This design was run with a modified .lib file in place of the original IHP SG13G2 PDK's. Gate delays, capacitances and power were changed (see the excerpt below), so these are not the results of the original IHP SG13G2. The PDK's .lef, .gds and wire RC files are unchanged.

<file path="config.mk">
export PLATFORM = ihp-sg13g2
export DESIGN_NAME = uart_tx_flat
export DESIGN_NICKNAME = d
export VERILOG_FILES = /design/src/rtl/uart_pkg.sv /design/src/rtl/uart_tx_if.sv /design/src/rtl/uart_baud_tick.sv /design/src/rtl/uart_tx.sv /design/src/flat_wrapper.sv
export SDC_FILE = /design/constraint.sdc
export NUM_CORES = 1
export LEC_CHECK = 0
export BUFFER_PORTS_ARGS = -buffer_cell sg13g2_buf_2
export CAP_MARGIN = 10
export CORE_MARGIN = 25
export CORE_UTILIZATION = 40
export DETAILED_ROUTE_END_ITERATION = 8
export LIB_FILES = /design/modified/sg13g2_stdcell_typ_1p20V_25C.lib
export PLACE_DENSITY_LB_ADDON = 0.08
export SLEW_MARGIN = 20
export SYNTH_ARGS = -nofsm -noshare
export SYNTH_HDL_FRONTEND = slang
export SYNTH_SLANG_ARGS = --single-unit
</file>
<file path="constraint.sdc">
create_clock -name tx_clk -period 1.3 [get_ports tx_clk]
set_input_delay 0.195 -clock tx_clk [delete_from_list [all_inputs] [get_ports tx_clk]]
set_output_delay 0.195 -clock tx_clk [all_outputs]
set_load 0.01 [all_outputs]
</file>
<file path="src/rtl/uart_pkg.sv">
// uart_pkg: state encoding and frame constants shared by uart_tx and uart_rx.
// No ports; imported with import uart_pkg::*.
package uart_pkg;

  typedef enum logic [2:0] {
    IDLE,
    START,
    DATA,
    PARITY,
    STOP
  } uart_state_e;

  localparam int DEF_CLKS_PER_BIT = 521;
  localparam int DATA_BITS        = 8;
  localparam int STOP_BITS        = 1;

endpackage

</file>
<file path="src/rtl/uart_tx_if.sv">
// uart_tx_if: byte handshake into the transmitter.
// tx_data/tx_valid from master, tx_ready from slave.
interface uart_tx_if;

  logic [7:0] tx_data;
  logic       tx_valid;
  logic       tx_ready;

  modport master (
    output tx_data,
    output tx_valid,
    input  tx_ready
  );

  modport slave (
    input  tx_data,
    input  tx_valid,
    output tx_ready
  );

endinterface

</file>
<file path="src/rtl/uart_baud_tick.sv">
// uart_baud_tick: bit-period counter, tick_o on the last cycle of each bit.
// Ports: clk_i, rst_i (sync, high), clr_i (hold at 0), tick_o.
module uart_baud_tick #(
  parameter int CLKS_PER_BIT = 521
) (
  input  logic clk_i,
  input  logic rst_i,
  input  logic clr_i,
  output logic tick_o
);

  localparam int W = $clog2(CLKS_PER_BIT);
  localparam logic [W-1:0] LAST = W'(CLKS_PER_BIT - 1);

  logic [W-1:0] cnt_q, cnt_d;

  assign tick_o = (cnt_q == LAST);

  always_comb begin
    cnt_d = cnt_q + 1'b1;
    if (clr_i || tick_o) cnt_d = '0;
  end

  always_ff @(posedge clk_i) begin
    if (rst_i) cnt_q <= '0;
    else       cnt_q <= cnt_d;
  end

endmodule

</file>
<file path="src/rtl/uart_tx.sv">
// uart_tx: 8N1 serializer, LSB first; parity bit when UART_TX_PARITY_EN set.
// Ports: tx_clk, rst (sync, high), bus (uart_tx_if.slave), tx_out, tx_busy, tx_done.
module uart_tx
  import uart_pkg::*;
#(
  parameter int CLKS_PER_BIT = DEF_CLKS_PER_BIT,
  parameter bit PARITY_ODD   = 1'b0
) (
  input  logic         tx_clk,
  input  logic         rst,
  uart_tx_if.slave     bus,
  output logic         tx_out,
  output logic         tx_busy,
  output logic         tx_done
);

  uart_state_e state_q, state_d;
  logic [DATA_BITS-1:0] shift_q, shift_d;
  logic [2:0] bit_q, bit_d;
  logic tx_out_q, tx_out_d;
  logic done_q, done_d;
  logic tick;
  logic accept;

`ifdef UART_TX_PARITY_EN
  logic par_q, par_d;
`else
  logic unused_parity_odd;
  assign unused_parity_odd = PARITY_ODD;
`endif

  assign bus.tx_ready = (state_q == IDLE);
  assign accept       = bus.tx_valid && bus.tx_ready;
  assign tx_busy      = !bus.tx_ready;
  assign tx_out       = tx_out_q;
  assign tx_done      = done_q;

  // Counter is held at 0 while idle so every start bit gets a full period.
  uart_baud_tick #(
    .CLKS_PER_BIT(CLKS_PER_BIT)
  ) u_tick (
    .clk_i (tx_clk),
    .rst_i (rst),
    .clr_i (state_q == IDLE),
    .tick_o(tick)
  );

  always_comb begin
    state_d = state_q;
    shift_d = shift_q;
    bit_d   = bit_q;
    done_d  = 1'b0;
`ifdef UART_TX_PARITY_EN
    par_d   = par_q;
`endif
    unique case (state_q)
      IDLE: begin
        if (accept) begin
          state_d = START;
          shift_d = bus.tx_data;
`ifdef UART_TX_PARITY_EN
          par_d   = (^bus.tx_data) ^ PARITY_ODD;
`endif
        end
      end
      START: begin
        if (tick) state_d = DATA;
      end
      DATA: begin
        if (tick) begin
          bit_d   = bit_q + 3'd1;
          shift_d = shift_q >> 1;
          if (bit_q == 3'(DATA_BITS - 1)) begin
`ifdef UART_TX_PARITY_EN
            state_d = PARITY;
`else
            state_d = STOP;
`endif
          end
        end
      end
`ifdef UART_TX_PARITY_EN
      PARITY: begin
        if (tick) state_d = STOP;
      end
`endif
      STOP: begin
        if (tick) begin
          state_d = IDLE;
          done_d  = 1'b1;
        end
      end
      default: state_d = IDLE;
    endcase
  end

  // Line level is decoded from the next state so tx_out stays registered.
  always_comb begin
    tx_out_d = 1'b1;
    unique case (state_d)
      START:   tx_out_d = 1'b0;
      DATA:    tx_out_d = shift_d[0];
`ifdef UART_TX_PARITY_EN
      PARITY:  tx_out_d = par_d;
`endif
      default: tx_out_d = 1'b1;
    endcase
  end

  always_ff @(posedge tx_clk) begin
    if (rst) begin
      state_q  <= IDLE;
      shift_q  <= '0;
      bit_q    <= '0;
      tx_out_q <= 1'b1;
      done_q   <= 1'b0;
`ifdef UART_TX_PARITY_EN
      par_q    <= 1'b0;
`endif
    end else begin
      state_q  <= state_d;
      shift_q  <= shift_d;
      bit_q    <= bit_d;
      tx_out_q <= tx_out_d;
      done_q   <= done_d;
`ifdef UART_TX_PARITY_EN
      par_q    <= par_d;
`endif
    end
  end

endmodule

</file>
<file path="src/flat_wrapper.sv">
// flat-port wrapper written by rule: the top's interface ports become plain ports
module uart_tx_flat import uart_pkg::*;
#(
  parameter int CLKS_PER_BIT = DEF_CLKS_PER_BIT,
  parameter bit PARITY_ODD   = 1'b0
)
  (tx_clk, rst, tx_out, tx_busy, tx_done, bus_tx_data, bus_tx_valid, bus_tx_ready);
  uart_tx_if bus_i ();
  input  logic tx_clk;
  input  logic rst;
  output logic tx_out;
  output logic tx_busy;
  output logic tx_done;
  input wire logic [$bits(bus_i.tx_data)-1:0] bus_tx_data;
  input wire logic [$bits(bus_i.tx_valid)-1:0] bus_tx_valid;
  output wire logic [$bits(bus_i.tx_ready)-1:0] bus_tx_ready;
  assign bus_i.tx_data = bus_tx_data;
  assign bus_i.tx_valid = bus_tx_valid;
  assign bus_tx_ready = bus_i.tx_ready;
  uart_tx #(.CLKS_PER_BIT(CLKS_PER_BIT), .PARITY_ODD(PARITY_ODD)) u_core (.tx_clk(tx_clk), .rst(rst), .bus(bus_i), .tx_out(tx_out), .tx_busy(tx_busy), .tx_done(tx_done));
endmodule
</file>
<file path="ihp-sg13g2_excerpts/config.mk">
# Some lines of ihp-sg13g2/config.mk
# The design's config.mk overrides what is set with ?=.
export DONT_USE_CELLS += \
sg13g2_lgcp_1 \
sg13g2_sighold \
sg13g2_slgcp_1 \
sg13g2_dfrbp_2
export IO_PLACER_V ?= Metal2
export IO_PLACER_H ?= Metal3
export MIN_ROUTING_LAYER    ?= Metal2
export MAX_ROUTING_LAYER    ?= Metal5
</file>
<file path="ihp-sg13g2_excerpts/tech.lef">
# Some lines of ihp-sg13g2/lef/sg13g2_tech.lef
LAYER Metal1
  TYPE ROUTING ;
  DIRECTION HORIZONTAL ;
  PITCH 0.42 ;
  WIDTH 0.16 ;
END Metal1
LAYER Metal2
  TYPE ROUTING ;
  DIRECTION VERTICAL ;
  PITCH 0.48 ;
  WIDTH 0.20 ;
END Metal2
LAYER Metal3
  TYPE ROUTING ;
  DIRECTION HORIZONTAL ;
  PITCH 0.42 ;
  WIDTH 0.20 ;
END Metal3
LAYER Metal4
  TYPE ROUTING ;
  DIRECTION VERTICAL ;
  PITCH 0.48 ;
  WIDTH 0.20 ;
END Metal4
LAYER Metal5
  TYPE ROUTING ;
  DIRECTION HORIZONTAL ;
  PITCH 0.42 ;
  WIDTH 0.20 ;
END Metal5
# Some lines of ihp-sg13g2/lef/sg13g2_stdcell.lef
SITE CoreSite
  CLASS CORE ;
  SIZE 0.48 BY 3.78 ;
END CoreSite
</file>
<file path="ihp-sg13g2_excerpts/setRC.tcl">
# Some lines of ihp-sg13g2/setRC.tcl
# kohm/um and pF/um, for estimates until the routed wires are extracted.
set_layer_rc -layer Metal2 -resistance 2.53519E-03 -capacitance 1.69121E-04
set_layer_rc -layer Metal3 -resistance 1.54329E-03 -capacitance 1.82832E-04
set_layer_rc -layer Metal4 -resistance 6.31424E-04 -capacitance 1.66454E-04
set_layer_rc -layer Metal5 -resistance 6.84051E-04 -capacitance 8.57431E-05
set_wire_rc -signal -resistance 2.07259E-03 -capacitance 1.73072E-04
set_wire_rc -clock -resistance 2.48603E-03 -capacitance 1.44812E-04
</file>
<file path="ihp-sg13g2_excerpts/modified/cells.lib">
/* Modified .lib (not the original IHP SG13G2 values) */
/* An excerpt, not the whole library; the values are the modified ones that the flow read. It holds,
   for a selection of cell families, the type with the most total area after synthesis of run 1. It
   also covers part of the worst setup path after layout of run 1. Some of that path's arcs have
   their delay table, with only the index points near the path's slews and loads. Further tables are
   examples, with their first few index points only. Everything else is left out. */
/* /design/modified/sg13g2_stdcell_typ_1p20V_25C.lib (modified) */
library (sg13g2_stdcell_typ_1p20V_25C) {
  delay_model : table_lookup;
  capacitive_load_unit (1,pf);
  leakage_power_unit : "1pW";
  time_unit : "1ns";
  voltage_unit : "1V";
  input_threshold_pct_fall : 50;
  input_threshold_pct_rise : 50;
  nom_voltage : 1.2;
  output_threshold_pct_fall : 50;
  output_threshold_pct_rise : 50;
  slew_lower_threshold_pct_fall : 20;
  slew_lower_threshold_pct_rise : 20;
  slew_upper_threshold_pct_fall : 80;
  slew_upper_threshold_pct_rise : 80;
  power_lut_template (POWER_7x7ds1) {
    variable_1 : input_transition_time;
    variable_2 : total_output_net_capacitance;
  }
  lu_table_template (TIMING_DELAY_7x7ds1) {
    variable_1 : input_net_transition;
    variable_2 : total_output_net_capacitance;
  }
  power_lut_template (passive_POWER_7x1ds1) {
    variable_1 : input_transition_time;
  }
  cell (sg13g2_a21oi_1) {
    area : 9.072;
    cell_leakage_power : 144.241;
    pin (Y) {
      direction : "output";
      function : "!((A1*A2)+B1)";
      max_capacitance : 0.3;
      timing () {
        related_pin : "A1";
        timing_sense : negative_unate;
        timing_type : combinational;
        cell_rise (TIMING_DELAY_7x7ds1) {
          index_1 ("0.0186, 0.0966");
          index_2 ("0.001, 0.0234, 0.039");
          values ( \
            "0.0450338, 0.171555, 0.257987", \
            "0.0697419, 0.202716, 0.289554" \
          );
        }
      }
    }
    pin (A1) {
      direction : "input";
      capacitance : 0.00250155;
    }
    pin (A2) {
      direction : "input";
      capacitance : 0.00253108;
    }
    pin (B1) {
      direction : "input";
      capacitance : 0.00238898;
    }
  }
  cell (sg13g2_and2_1) {
    area : 9.072;
    cell_leakage_power : 107.336;
    pin (X) {
      direction : "output";
      function : "(A*B)";
      max_capacitance : 0.3;
    }
    pin (A) {
      direction : "input";
      capacitance : 0.00261884;
    }
    pin (B) {
      direction : "input";
      capacitance : 0.0026122;
    }
  }
  cell (sg13g2_and4_1) {
    area : 14.5152;
    pin (X) {
      direction : "output";
      function : "(A*B*C*D)";
      max_capacitance : 0.3;
      timing () {
        related_pin : "B";
        timing_sense : positive_unate;
        timing_type : combinational;
        cell_rise (TIMING_DELAY_7x7ds1) {
          index_1 ("0.0186, 0.0966, 0.174");
          index_2 ("0.001, 0.0234");
          values ( \
            "0.142893, 0.236093", \
            "0.175892, 0.26941", \
            "0.202227, 0.297382" \
          );
        }
      }
    }
    pin (A) {
      direction : "input";
      capacitance : 0.00244086;
    }
    pin (B) {
      direction : "input";
      capacitance : 0.00257066;
    }
    pin (C) {
      direction : "input";
      capacitance : 0.00256593;
    }
    pin (D) {
      direction : "input";
      capacitance : 0.00257412;
    }
  }
  cell (sg13g2_buf_1) {
    area : 7.2576;
    pin (X) {
      direction : "output";
      function : "A";
      max_capacitance : 0.3;
      timing () {
        related_pin : "A";
        timing_sense : positive_unate;
        timing_type : combinational;
        cell_rise (TIMING_DELAY_7x7ds1) {
          index_1 ("0.0186, 0.0966");
          index_2 ("0.0234, 0.039");
          values ( \
            "0.0818736, 0.112813", \
            "0.105952, 0.136941" \
          );
        }
      }
    }
    pin (A) {
      direction : "input";
      capacitance : 0.00187861;
    }
  }
  cell (sg13g2_buf_8) {
    area : 23.5872;
    cell_leakage_power : 623.421;
    pin (X) {
      direction : "output";
      function : "A";
      max_capacitance : 2.4;
    }
    pin (A) {
      direction : "input";
      capacitance : 0.0071096;
    }
  }
  cell (sg13g2_dfrbpq_1) {
    area : 48.9888;
    cell_leakage_power : 510.516;
    pin (Q) {
      direction : "output";
      function : "IQ";
      max_capacitance : 0.3;
      timing () {
        related_pin : "CLK";
        timing_sense : non_unate;
        timing_type : rising_edge;
        cell_fall (TIMING_DELAY_7x7ds1) {
          index_1 ("0.0186, 0.0966");
          index_2 ("0.001, 0.0234, 0.039, 0.0648");
          values ( \
            "0.149656, 0.202844, 0.236419, 0.291833", \
            "0.186137, 0.239447, 0.273155, 0.32854" \
          );
        }
      }
    }
    pin (CLK) {
      direction : "input";
      capacitance : 0.00252041;
      internal_power () {
        rise_power (passive_POWER_7x1ds1) {
          index_1 ("0.0186, 0.0966, 0.174");
          values ( \
            "0.0129248, 0.0124728, 0.0125037" \
          );
        }
      }
    }
    pin (D) {
      direction : "input";
      capacitance : 0.00129185;
    }
    pin (RESET_B) {
      direction : "input";
      capacitance : 0.00462886;
    }
    ff (IQ,IQN) {
      clear : "RESET_B'";
      clocked_on : "CLK";
      next_state : "D";
    }
  }
  cell (sg13g2_inv_1) {
    area : 5.4432;
    cell_leakage_power : 39.062;
    pin (Y) {
      direction : "output";
      function : "!(A)";
      max_capacitance : 0.3;
      timing () {
        related_pin : "A";
        timing_sense : negative_unate;
        timing_type : combinational;
        cell_rise (TIMING_DELAY_7x7ds1) {
          index_1 ("0.0186, 0.0966");
          index_2 ("0.001, 0.0234");
          values ( \
            "0.0199478, 0.08235", \
            "0.0386384, 0.123558" \
          );
        }
      }
    }
    pin (A) {
      direction : "input";
      capacitance : 0.0030395;
    }
  }
  cell (sg13g2_mux2_1) {
    area : 18.144;
    cell_leakage_power : 182.291;
    pin (X) {
      direction : "output";
      function : "(!S*A0)+(S*A1)";
      max_capacitance : 0.3;
      timing () {
        related_pin : "A0";
        timing_sense : positive_unate;
        timing_type : combinational;
        cell_rise (TIMING_DELAY_7x7ds1) {
          index_1 ("0.0186, 0.0966, 0.174");
          index_2 ("0.001, 0.0234, 0.039");
          values ( \
            "0.068431, 0.1296, 0.168049", \
            "0.0991918, 0.160649, 0.199182", \
            "0.120124, 0.182355, 0.221012" \
          );
        }
      }
    }
    pin (A0) {
      direction : "input";
      capacitance : 0.00272494;
    }
    pin (A1) {
      direction : "input";
      capacitance : 0.00282692;
    }
    pin (S) {
      direction : "input";
      capacitance : 0.0049493;
    }
  }
  cell (sg13g2_nand2_1) {
    area : 7.2576;
    cell_leakage_power : 50.3723;
    pin (Y) {
      direction : "output";
      function : "!(A*B)";
      max_capacitance : 0.3;
      timing () {
        related_pin : "A";
        timing_sense : negative_unate;
        timing_type : combinational;
        cell_rise (TIMING_DELAY_7x7ds1) {
          index_1 ("0.0186, 0.0966, 0.174");
          index_2 ("0.001, 0.0234, 0.039");
          values ( \
            "0.0209006, 0.0799115, 0.119688", \
            "0.0402092, 0.119152, 0.160348", \
            "0.049845, 0.150243, 0.196359" \
          );
        }
      }
    }
    pin (A) {
      direction : "input";
      capacitance : 0.00265506;
    }
    pin (B) {
      direction : "input";
      capacitance : 0.00273987;
    }
  }
  cell (sg13g2_nor2_1) {
    area : 7.2576;
    cell_leakage_power : 63.0219;
    pin (Y) {
      direction : "output";
      function : "!(A+B)";
      max_capacitance : 0.3;
      internal_power () {
        related_pin : "B";
        rise_power (POWER_7x7ds1) {
          index_1 ("0.0186, 0.0966");
          index_2 ("0.001, 0.0234, 0.039");
          values ( \
            "0.00197527, 0.00234472, 0.00234694", \
            "0.0019015, 0.00212074, 0.00215215" \
          );
        }
      }
    }
    pin (A) {
      direction : "input";
      capacitance : 0.00261498;
    }
    pin (B) {
      direction : "input";
      capacitance : 0.00251039;
    }
  }
  cell (sg13g2_nor2b_1) {
    area : 9.072;
    pin (Y) {
      direction : "output";
      function : "!(A+!B_N)";
      max_capacitance : 0.3;
      timing () {
        related_pin : "B_N";
        timing_sense : positive_unate;
        timing_type : combinational;
        cell_fall (TIMING_DELAY_7x7ds1) {
          index_1 ("0.0186, 0.0966");
          index_2 ("0.001, 0.0234");
          values ( \
            "0.0695359, 0.133244", \
            "0.108942, 0.174044" \
          );
        }
      }
    }
    pin (A) {
      direction : "input";
      capacitance : 0.00251419;
    }
    pin (B_N) {
      direction : "input";
      capacitance : 0.0019487;
    }
  }
  cell (sg13g2_o21ai_1) {
    area : 9.072;
    cell_leakage_power : 97.5128;
    pin (Y) {
      direction : "output";
      function : "!((A1+A2)*B1)";
      max_capacitance : 0.3;
      timing () {
        related_pin : "A1";
        timing_sense : negative_unate;
        timing_type : combinational;
        cell_fall (TIMING_DELAY_7x7ds1) {
          index_1 ("0.0966, 0.174");
          index_2 ("0.001, 0.0234");
          values ( \
            "0.0732122, 0.176555", \
            "0.089886, 0.206298" \
          );
        }
      }
    }
    pin (A1) {
      direction : "input";
      capacitance : 0.00289953;
    }
    pin (A2) {
      direction : "input";
      capacitance : 0.00287292;
    }
    pin (B1) {
      direction : "input";
      capacitance : 0.00276028;
    }
  }
  cell (sg13g2_tiehi) {
    area : 7.2576;
    cell_leakage_power : 38.3236;
    pin (L_HI) {
      direction : "output";
      function : "1";
    }
  }
  cell (sg13g2_xor2_1) {
    area : 14.5152;
    cell_leakage_power : 195.906;
    pin (X) {
      direction : "output";
      function : "(A^B)";
      max_capacitance : 0.3;
      timing () {
        related_pin : "A";
        timing_sense : non_unate;
        timing_type : combinational;
        cell_rise (TIMING_DELAY_7x7ds1) {
          index_1 ("0.0186, 0.0966");
          index_2 ("0.001, 0.0234, 0.039");
          values ( \
            "0.0428701, 0.139187, 0.205154", \
            "0.0637579, 0.16335, 0.229532" \
          );
        }
      }
      internal_power () {
        related_pin : "B";
        rise_power (POWER_7x7ds1) {
          index_1 ("0.0186, 0.0966");
          index_2 ("0.001, 0.0234, 0.039");
          values ( \
            "0.00593724, 0.0055874, 0.00540654", \
            "0.00535498, 0.0053086, 0.00519174" \
          );
        }
      }
    }
    pin (A) {
      direction : "input";
      capacitance : 0.00476857;
    }
    pin (B) {
      direction : "input";
      capacitance : 0.00426256;
    }
  }
}
</file>
Results with the modified .lib:
# Cells and area after synthesis of run 1, for the excerpt's cell types
[synth_cell_usage]
columns = ["cell", "n", "area_um2"]
rows = [
  ["dfrbpq_1", 26, 1273.7],
  ["nor2_1", 20, 145.2],
  ["xor2_1", 8, 116.1],
  ["nand2_1", 13, 94.3],
  ["a21oi_1", 10, 90.7],
  ["buf_8", 2, 47.2],
  ["and2_1", 5, 45.4],
  ["o21ai_1", 5, 45.4],
  ["and4_1", 2, 29.0],
  ["buf_1", 3, 21.8],
  ["mux2_1", 1, 18.1],
  ["inv_1", 2, 10.9],
  ["nor2b_1", 1, 9.1],
  ["tiehi", 1, 7.3],
  ["other types (11)", 28, 317.3],
  ["total", 127, 2271.4],
]

# Cell delays on the worst setup path of the routed design of run 1
# Extracted parasitics: loads include the wires, and delays are computed at the effective capacitance, not at the whole load.
[layout_path_start]
path_kind = "reg2reg"
launch_clock_arrival_ns = 0.1296
[layout_arcs]
columns = ["cell", "pins", "edge_in_out", "input_wire_delay_ns", "input_slew_ns", "output_load_pF", "arc_delay_ns"]
rows = [
  ["dfrbpq_1", "CLK -> Q", "rise -> fall", 0.0000, 0.0312, 0.0264, 0.2150],
  ["nor4_2", "A -> Y", "fall -> rise", 0.0004, 0.0841, 0.0071, 0.1994],
  ["and4_1", "B -> X", "rise -> rise", 0.0001, 0.1444, 0.0057, 0.2118],
  ["and2_1", "A -> X", "rise -> rise", 0.0000, 0.0550, 0.0096, 0.1206],
  ["buf_1", "A -> X", "rise -> rise", 0.0001, 0.0595, 0.0374, 0.1220],
  ["o21ai_1", "A1 -> Y", "rise -> fall", 0.0004, 0.1121, 0.0032, 0.0868],
  ["nor2b_1", "B_N -> Y", "fall -> fall", 0.0000, 0.0479, 0.0023, 0.0880],
]
[layout_path_end]
arrival_ns = 1.1743
required_ns = 1.3190
path_slack_ns = 0.1447

Results with the modified .lib:
==> results of run 1 <==
-- area by class of cell --
class / instances / area share, %
multi-input cells: 92 / 34.0
tie cells: 26 / 7.12
flip-flops and latches: 26 / 48.0
repair buffers: 23 / 7.26
clock buffers: 5 / 2.74
clock inverters: 2 / 0.411
inverters: 2 / 0.411
-- worst reg2reg max path, stage delays in order (launching register included) --
cell and delay [ns]:
dfrbpq_1 0.21, nor4_2 0.20, and4_1 0.21, and2_1 0.12
buf_1 0.12, o21ai_1 0.09, nor2b_1 0.09
-- cells by family after synthesis --
group	Yosys count	share of synthesized area, %
muxes	1	0.799
DFF	26	56.1
and+or+nand+nor	58	22.4
buffers and inverters	8	3.91
xor gates and xnor gates	12	7.67
AOI/OAI and AO/OA	21	8.86
other	1	0.320
-- stage by stage --
step | hold slack [ns] | std cells | instance area (µm²) | total power (µW) | util (%)
global route | 0.207 | 176 | 2650 | 1760 | 49.3
CTS | 0.201 | 176 | 2650 | 1720 | 49.3
global placement | 0.269 | 169 | 2570 | 1390 | 47.7
detailed placement | 0.275 | 169 | 2570 | 1390 | 47.7
floorplan | 0.260 | 152 | 2450 | 1360 | -
finish | 0.208 | 176 | 2650 | 1710 | 49.3
-- how the worst max path moves through the flow --
stage | startpoint | end | slack (ns) | cells past startpoint
after CTS | u_core.u_tick.cnt_q[1]$_SDFF_PP0_ | u_core.shift_q[7]$_SDFFE_PP0P_ | 0.13 | 6
after detailed placement | u_core.u_tick.cnt_q[0]$_SDFF_PP0_ | u_core.shift_q[7]$_SDFFE_PP0P_ | 0.14 | 6
final | u_core.u_tick.cnt_q[1]$_SDFF_PP0_ | u_core.shift_q[7]$_SDFFE_PP0P_ | 0.14 | 6
after global routing | u_core.u_tick.cnt_q[1]$_SDFF_PP0_ | u_core.shift_q[7]$_SDFFE_PP0P_ | 0.02 | 6
after floorplan | u_core.u_tick.cnt_q[0]$_SDFF_PP0_ | u_core.tx_out$_SDFF_PP1_ | 0.25 | 7
after global placement | u_core.u_tick.cnt_q[1]$_SDFF_PP0_ | u_core.shift_q[7]$_SDFFE_PP0P_ | 0.17 | 6
-- registers in the layout (all words and copies together) (netlist names) --
register and flops:
u_core.bit_q 3, u_core.shift_q 8, u_core.state_q 3, u_core.tx_done 1, u_core.tx_out 1, u_core.u_tick.cnt_q 10
-- cells in the mapped netlist, drive strengths merged --
cell type and n:
dfrbpq 26, nor2 20, nand2 13, a21oi 10, xor2 8, a22oi 6, buf 6, and2 5
nand3 5, o21ai 5, nor3 4, xnor2 4, and4 3, nor4 3, inv 2, nand4 2
mux2 1, nand2b 1, nand3b 1, nor2b 1, tiehi 1
-- power breakdown --
part           internal [µW]  switching [µW]  total (µW)
Clock                    175             159         334
Combinational           33.7            38.9        72.6
Sequential              1300            8.52        1300
Total                   1500             206        1710
-- metal layers --
metal | vias up | track usage (%) | routed length [µm] | part of all wire, %
Metal5 | - | 0 | 0 | 0
Metal4 | 0 | 0 | 44 | 1.3
Metal3 | 12 | 5.48 | 1560 | 46
Metal2 | 405 | 7.60 | 1790 | 53
Metal1 | 529 | - | - | -
==> results.json, run 1 <==
{
  "status": "completed",
  "fillCellCount": 333,
  "post_route_cells_drive_above_1_share_pct": 11.9,
  "postRouteAntennaNets": 0,
  "standard_cell_core_area_um2": 5380,
  "synth_top_area_cell": "dfrbpq_1",
  "cp_num_buf_inv": 1,
  "hp-start": "rst",
  "yosys_warnings": 1,
  "first_iter_violations": 26,
  "whs_endpoint": "u_core.state_q[1]$_SDFF_PP0_",
  "diodes": 0,
  "final-hold-violation-count": 0,
  "delay_of_the_slowest_cell_on_the_worst_path_ns": 0.21,
  "setup.worst_path.class": "reg -> reg",
  "synth_cells": 127,
  "irDropWorstVdd_mv": 3.14,
  "dp_worst_setup_slack_ns": 0.141,
  "number_of_antenna_violations_at_the_first_check_in_global_routing": 0,
  "syn_area_um2": 2270,
  "cp.arrival_ns": 1.17,
  "drtPass1Iterations": 4,
  "sequential_cell_area_um2": 1270,
  "synth_area_per_cell_um2": 17.9,
  "maxSlewViolCount": 0,
  "worstRegToRegCells": 6,
  "io_buffers": 14,
  "floorplan.die.height_um": 125,
  "number_of_storage_elements_in_the_synthesis_netlist": 26,
  "cellPowerDensity_nw_per_um2": 645,
  "cts_buffer_depth": 2,
  "fin_skew_ns": 0.00138,
  "cp_cell_sequence": "nor4_2 -> and4_1 -> and2_1 -> buf_1 -> o21ai_1 -> nor2b_1",
  "yosys.area.top_type_share_pct": 56.1,
  "gr-total-overflow": 0,
  "clock_tree_root_buffer_cell": "buf_4",
  "timing.fmax_ghz": 0.866,
  "cts_setup_buffers": 0,
  "hold_depth": 2,
  "start_util_pct": 42.2,
  "via_count": 946,
  "critical_path.slowest_cell": "dfrbpq_1",
  "area_of_the_multi_input_gates_um2": 902,
  "grt_setup_unrepaired": "no",
  "totalNegativeSetupSlack_ns": 0,
  "grt_pass1_vias": 969,
  "required_time_worst_endpoint_ns": 1.32,
  "layout.cells.most_common_list": "26 x dfrbpq_1, 26 x tiehi, 20 x nor2_1",
  "num-nets-final": 187,
  "tritoncts": "built",
  "maxSlewHeadroom_pct": 90.3,
  "start_kind": "flip-flop",
  "avgViaCountPerCell": 5.38,
  "critical_path.endpoint_type": "flip-flop",
  "max-cap-violations": 0,
  "path_max_fanout": 8,
  "die_width_um": 125,
  "final.period_utilization_pct": 88.9,
  "drt-total-wl_um": 3400,
  "cts_hold_buf": 0,
  "dpl.hpwl_um": 2660,
  "std_cell_rows": 19,
  "synth_cell_types": 25,
  "setup_viol": 0,
  "worst_hold_path_type": "in -> reg",
  "finalCriticalPeriod_ns": 1.16,
  "yosysSeqAreaShare_pct": 56.1,
  "drc": 0,
  "crit-reg2reg-capture": "u_core.shift_q[7]$_SDFFE_PP0P_",
  "gp_routability_congestion": 0.486,
  "pins_over_their_fanout_limit": 0,
  "die_area_um2": 15700,
  "tap-cell-count": 0,
  "first_pass_grt_wire_length_um": 5550,
  "ctsResizeCount": 0,
  "timing.reg2reg.setup_slack_ns": 0.14,
  "gr-usage-all-layers_pct": 3.21,
  "power.leakage_uw": 0.124,
  "syn_to_final_growth_pct": 16.7,
  "worst_slew_pin_slew_ns": 0.244,
  "setup_slack_ns": 0.145,
  "numCtsBuffers": 5,
  "clkLatencyLatePin_ns": 0.13,
  "wl_per_cell_um": 19.3,
  "path_delay_family": "simple AND/OR/NAND/NOR gates",
  "yosys-top-cells-area": "dfrbpq_1 56%, nor2_1 6.4%, xor2_1 5.1%",
  "grt_start_max_net_pins": 9,
  "numClockSinks": 26,
  "h-tree-depth": 2,
  "io_pins": 15,
  "clk_pin_slew_worst_paths_ns": 0.03,
  "regToRegStartpoint": "u_core.u_tick.cnt_q[1]$_SDFF_PP0_"
}
No activity file was read; power rests on OpenSTA's default activity.
==> run 2: changes to the inputs <==
==> constraint.sdc (replaced) <==
create_clock -name tx_clk -period 1.36 [get_ports tx_clk]
set_input_delay 0.204 -clock tx_clk [delete_from_list [all_inputs] [get_ports tx_clk]]
set_output_delay 0.204 -clock tx_clk [all_outputs]
set_load 0.01 [all_outputs]
Results with the modified .lib:
==> run 2 against run 1 <==
Against the previous run: via count down 0.85%; design area down 0.27%; critical path type unchanged; flip-flop and latch count unchanged; non-clock buffer count down 1; register-to-register slack better by 0.05 ns; worst setup slack better by 0.055 ns.
==> results.json, run 2 (synthesized netlist as in run 1, its figures left out) <==
{
  "standard_cell_core_area_um2": 5380,
  "hold_depth": 2,
  "num-nets-final": 186,
  "cts_buffer_depth": 2,
  "setup_viol": 0,
  "drt-total-wl_um": 3390,
  "io_buffers": 14,
  "number_of_antenna_violations_at_the_first_check_in_global_routing": 0,
  "maxSlewViolCount": 0,
  "layout.cells.most_common_list": "26 x dfrbpq_1, 26 x tiehi, 20 x nor2_1",
  "combPwrFrac_pct": 4.2,
  "pins_over_their_fanout_limit": 0,
  "power.leakage_uw": 0.125,
  "grt_setup_unrepaired": "no",
  "delay_of_the_slowest_cell_on_the_worst_path_ns": 0.21,
  "numClockSinks": 26,
  "max-cap-violations": 0,
  "gr-usage-all-layers_pct": 3.20,
  "fin_skew_ns": 0.00278,
  "die_area_um2": 15700,
  "io_pins": 15,
  "int_power_uw": 1440,
  "gr-total-overflow": 0,
  "timing.reg2reg.setup_slack_ns": 0.20,
  "tritoncts": "built",
  "start_util_pct": 42.2,
  "cp_num_buf_inv": 1,
  "cts_setup_buffers": 0,
  "fin_area_um2": 2640,
  "whs_endpoint": "u_core.state_q[2]$_SDFF_PP0_",
  "largest_register": "u_core.u_tick.cnt_q",
  "ctsResizeCount": 0,
  "tap-cell-count": 0,
  "std_cell_rows": 19,
  "path_delay_family": "simple AND/OR/NAND/NOR gates",
  "worstRegToRegCells": 6,
  "clock_tree_root_buffer_cell": "buf_4",
  "gp_routability_congestion": 0.484,
  "status": "completed",
  "cellPowerDensity_nw_per_um2": 616,
  "crit-reg2reg-capture": "u_core.shift_q[6]$_SDFFE_PP0P_",
  "drc": 0,
  "floorplan.die.height_um": 125,
  "dpl.hpwl_um": 2720,
  "final-hold-violation-count": 0,
  "hp-start": "rst",
  "dp_worst_setup_slack_ns": 0.202,
  "share_seq_of_total_power_pct": 76.5,
  "wl_per_cell_um": 19.4,
  "fillCellCount": 327,
  "first_pass_grt_wire_length_um": 5620,
  "dpl-instance-area_um2": 2560,
  "critical_path.slowest_cell": "dfrbpq_1",
  "regToRegStartpoint": "u_core.u_tick.cnt_q[0]$_SDFF_PP0_",
  "cp_cell_sequence": "nor4_2 -> and4_1 -> and2_1 -> buf_1 -> a22oi_1 -> a21oi_1",
  "postRouteAntennaNets": 0,
  "worst_hold_path_type": "in -> reg",
  "path_max_fanout": 8,
  "totalNegativeSetupSlack_ns": 0,
  "via_count": 938,
  "largest_registers": "u_core.u_tick.cnt_q: 10 flops, u_core.shift_q: 8 flops",
  "required_time_worst_endpoint_ns": 1.37,
  "die_width_um": 125,
  "worst_slew_pin_slew_ns": 0.241,
  "clk_pin_slew_worst_paths_ns": 0.03,
  "post_route_cells_drive_above_1_share_pct": 12.0,
  "power.share.switching_pct": 11.7,
  "cts_hold_buf": 0,
  "final.period_utilization_pct": 85.3,
  "avgViaCountPerCell": 5.36,
  "maxSlewHeadroom_pct": 90.4,
  "first_iter_violations": 44,
  "syn_to_final_growth_pct": 16.4,
  "cp.arrival_ns": 1.17,
  "critical_path.endpoint_type": "flip-flop",
  "numCtsBuffers": 5,
  "p_switching_uw": 191,
  "finalCriticalPeriod_ns": 1.16,
  "h-tree-depth": 2,
  "largest_reg_flops": 10,
  "irDropWorstVdd_mv": 3.99,
  "diodes": 0,
  "timing.fmax_ghz": 0.862,
  "grt_start_max_net_pins": 9,
  "clkLatencyLatePin_ns": 0.13,
  "setup.worst_path.class": "reg -> reg",
  "grt_pass1_vias": 962,
  "setup_slack_ns": 0.199,
  "start_kind": "flip-flop",
  "fraction_of_power_consumed_by_the_clock_network_pct": 19.3,
  "drtPass1Iterations": 4,
  "post_layout_utilization_of_the_core_pct": 49.2
}
[run 2: changes by cell type in the layout (fill, tap and decap cells not counted)]
cell and delta:
buf_1 -1
[run 2: through the flow]
stage	std cells	hold slack (ns)	total power (µW)
floorplan	152	0.260	1300
global placement	168	0.270	1320
detailed placement	168	0.275	1330
CTS	175	0.213	1640
global route	175	0.225	1680
finish	175	0.218	1630
[run 2: worst max path at each step]
stage | startpoint | end | slack (ns) | depth (start not counted)
5_1_grt | u_core.u_tick.cnt_q[0]$_SDFF_PP0_ | u_core.shift_q[6]$_SDFFE_PP0P_ | 0.10 | 6
6_report | u_core.u_tick.cnt_q[0]$_SDFF_PP0_ | u_core.shift_q[6]$_SDFFE_PP0P_ | 0.20 | 6
4_1_cts | u_core.u_tick.cnt_q[0]$_SDFF_PP0_ | u_core.shift_q[6]$_SDFFE_PP0P_ | 0.19 | 6
2_1_floorplan | u_core.u_tick.cnt_q[0]$_SDFF_PP0_ | u_core.tx_out$_SDFF_PP1_ | 0.31 | 7
3_5_place_dp | u_core.u_tick.cnt_q[0]$_SDFF_PP0_ | u_core.shift_q[6]$_SDFFE_PP0P_ | 0.20 | 6
3_3_place_gp | u_core.u_tick.cnt_q[0]$_SDFF_PP0_ | u_core.shift_q[7]$_SDFFE_PP0P_ | 0.23 | 6
[run 2: power groups by stage]
stage	Combinational, µW	Sequential, µW	Clock, µW
after CTS	67.8	1250	331
after detailed placement	67.5	1260	0
final	68.1	1250	314
after floorplan	42.3	1260	0
after global routing	77.0	1250	360
after global placement	66.7	1260	0
[run 2: cell type report]
type                            count  area, µm²  share of cell area (%)
Clock buffer                        5       72.6                    2.75
Sequential cell                    26       1270                    48.2
Multi-Input combinational cell     92        902                    34.1
Timing Repair Buffer               22        185                    7.00
Inverter                            2       10.9                   0.412
Clock inverter                      2       10.9                   0.412
Tie cell                           26        189                    7.14
[run 2: per-layer routing]
metal	wire length [µm]	global-route usage, %	up-vias	part of all wire [%]
Metal5	31	0	-	0.91
Metal2	1770	7.87	401	52
Metal1	-	-	525	-
Metal4	20	0	2	0.59
Metal3	1570	5.25	10	46
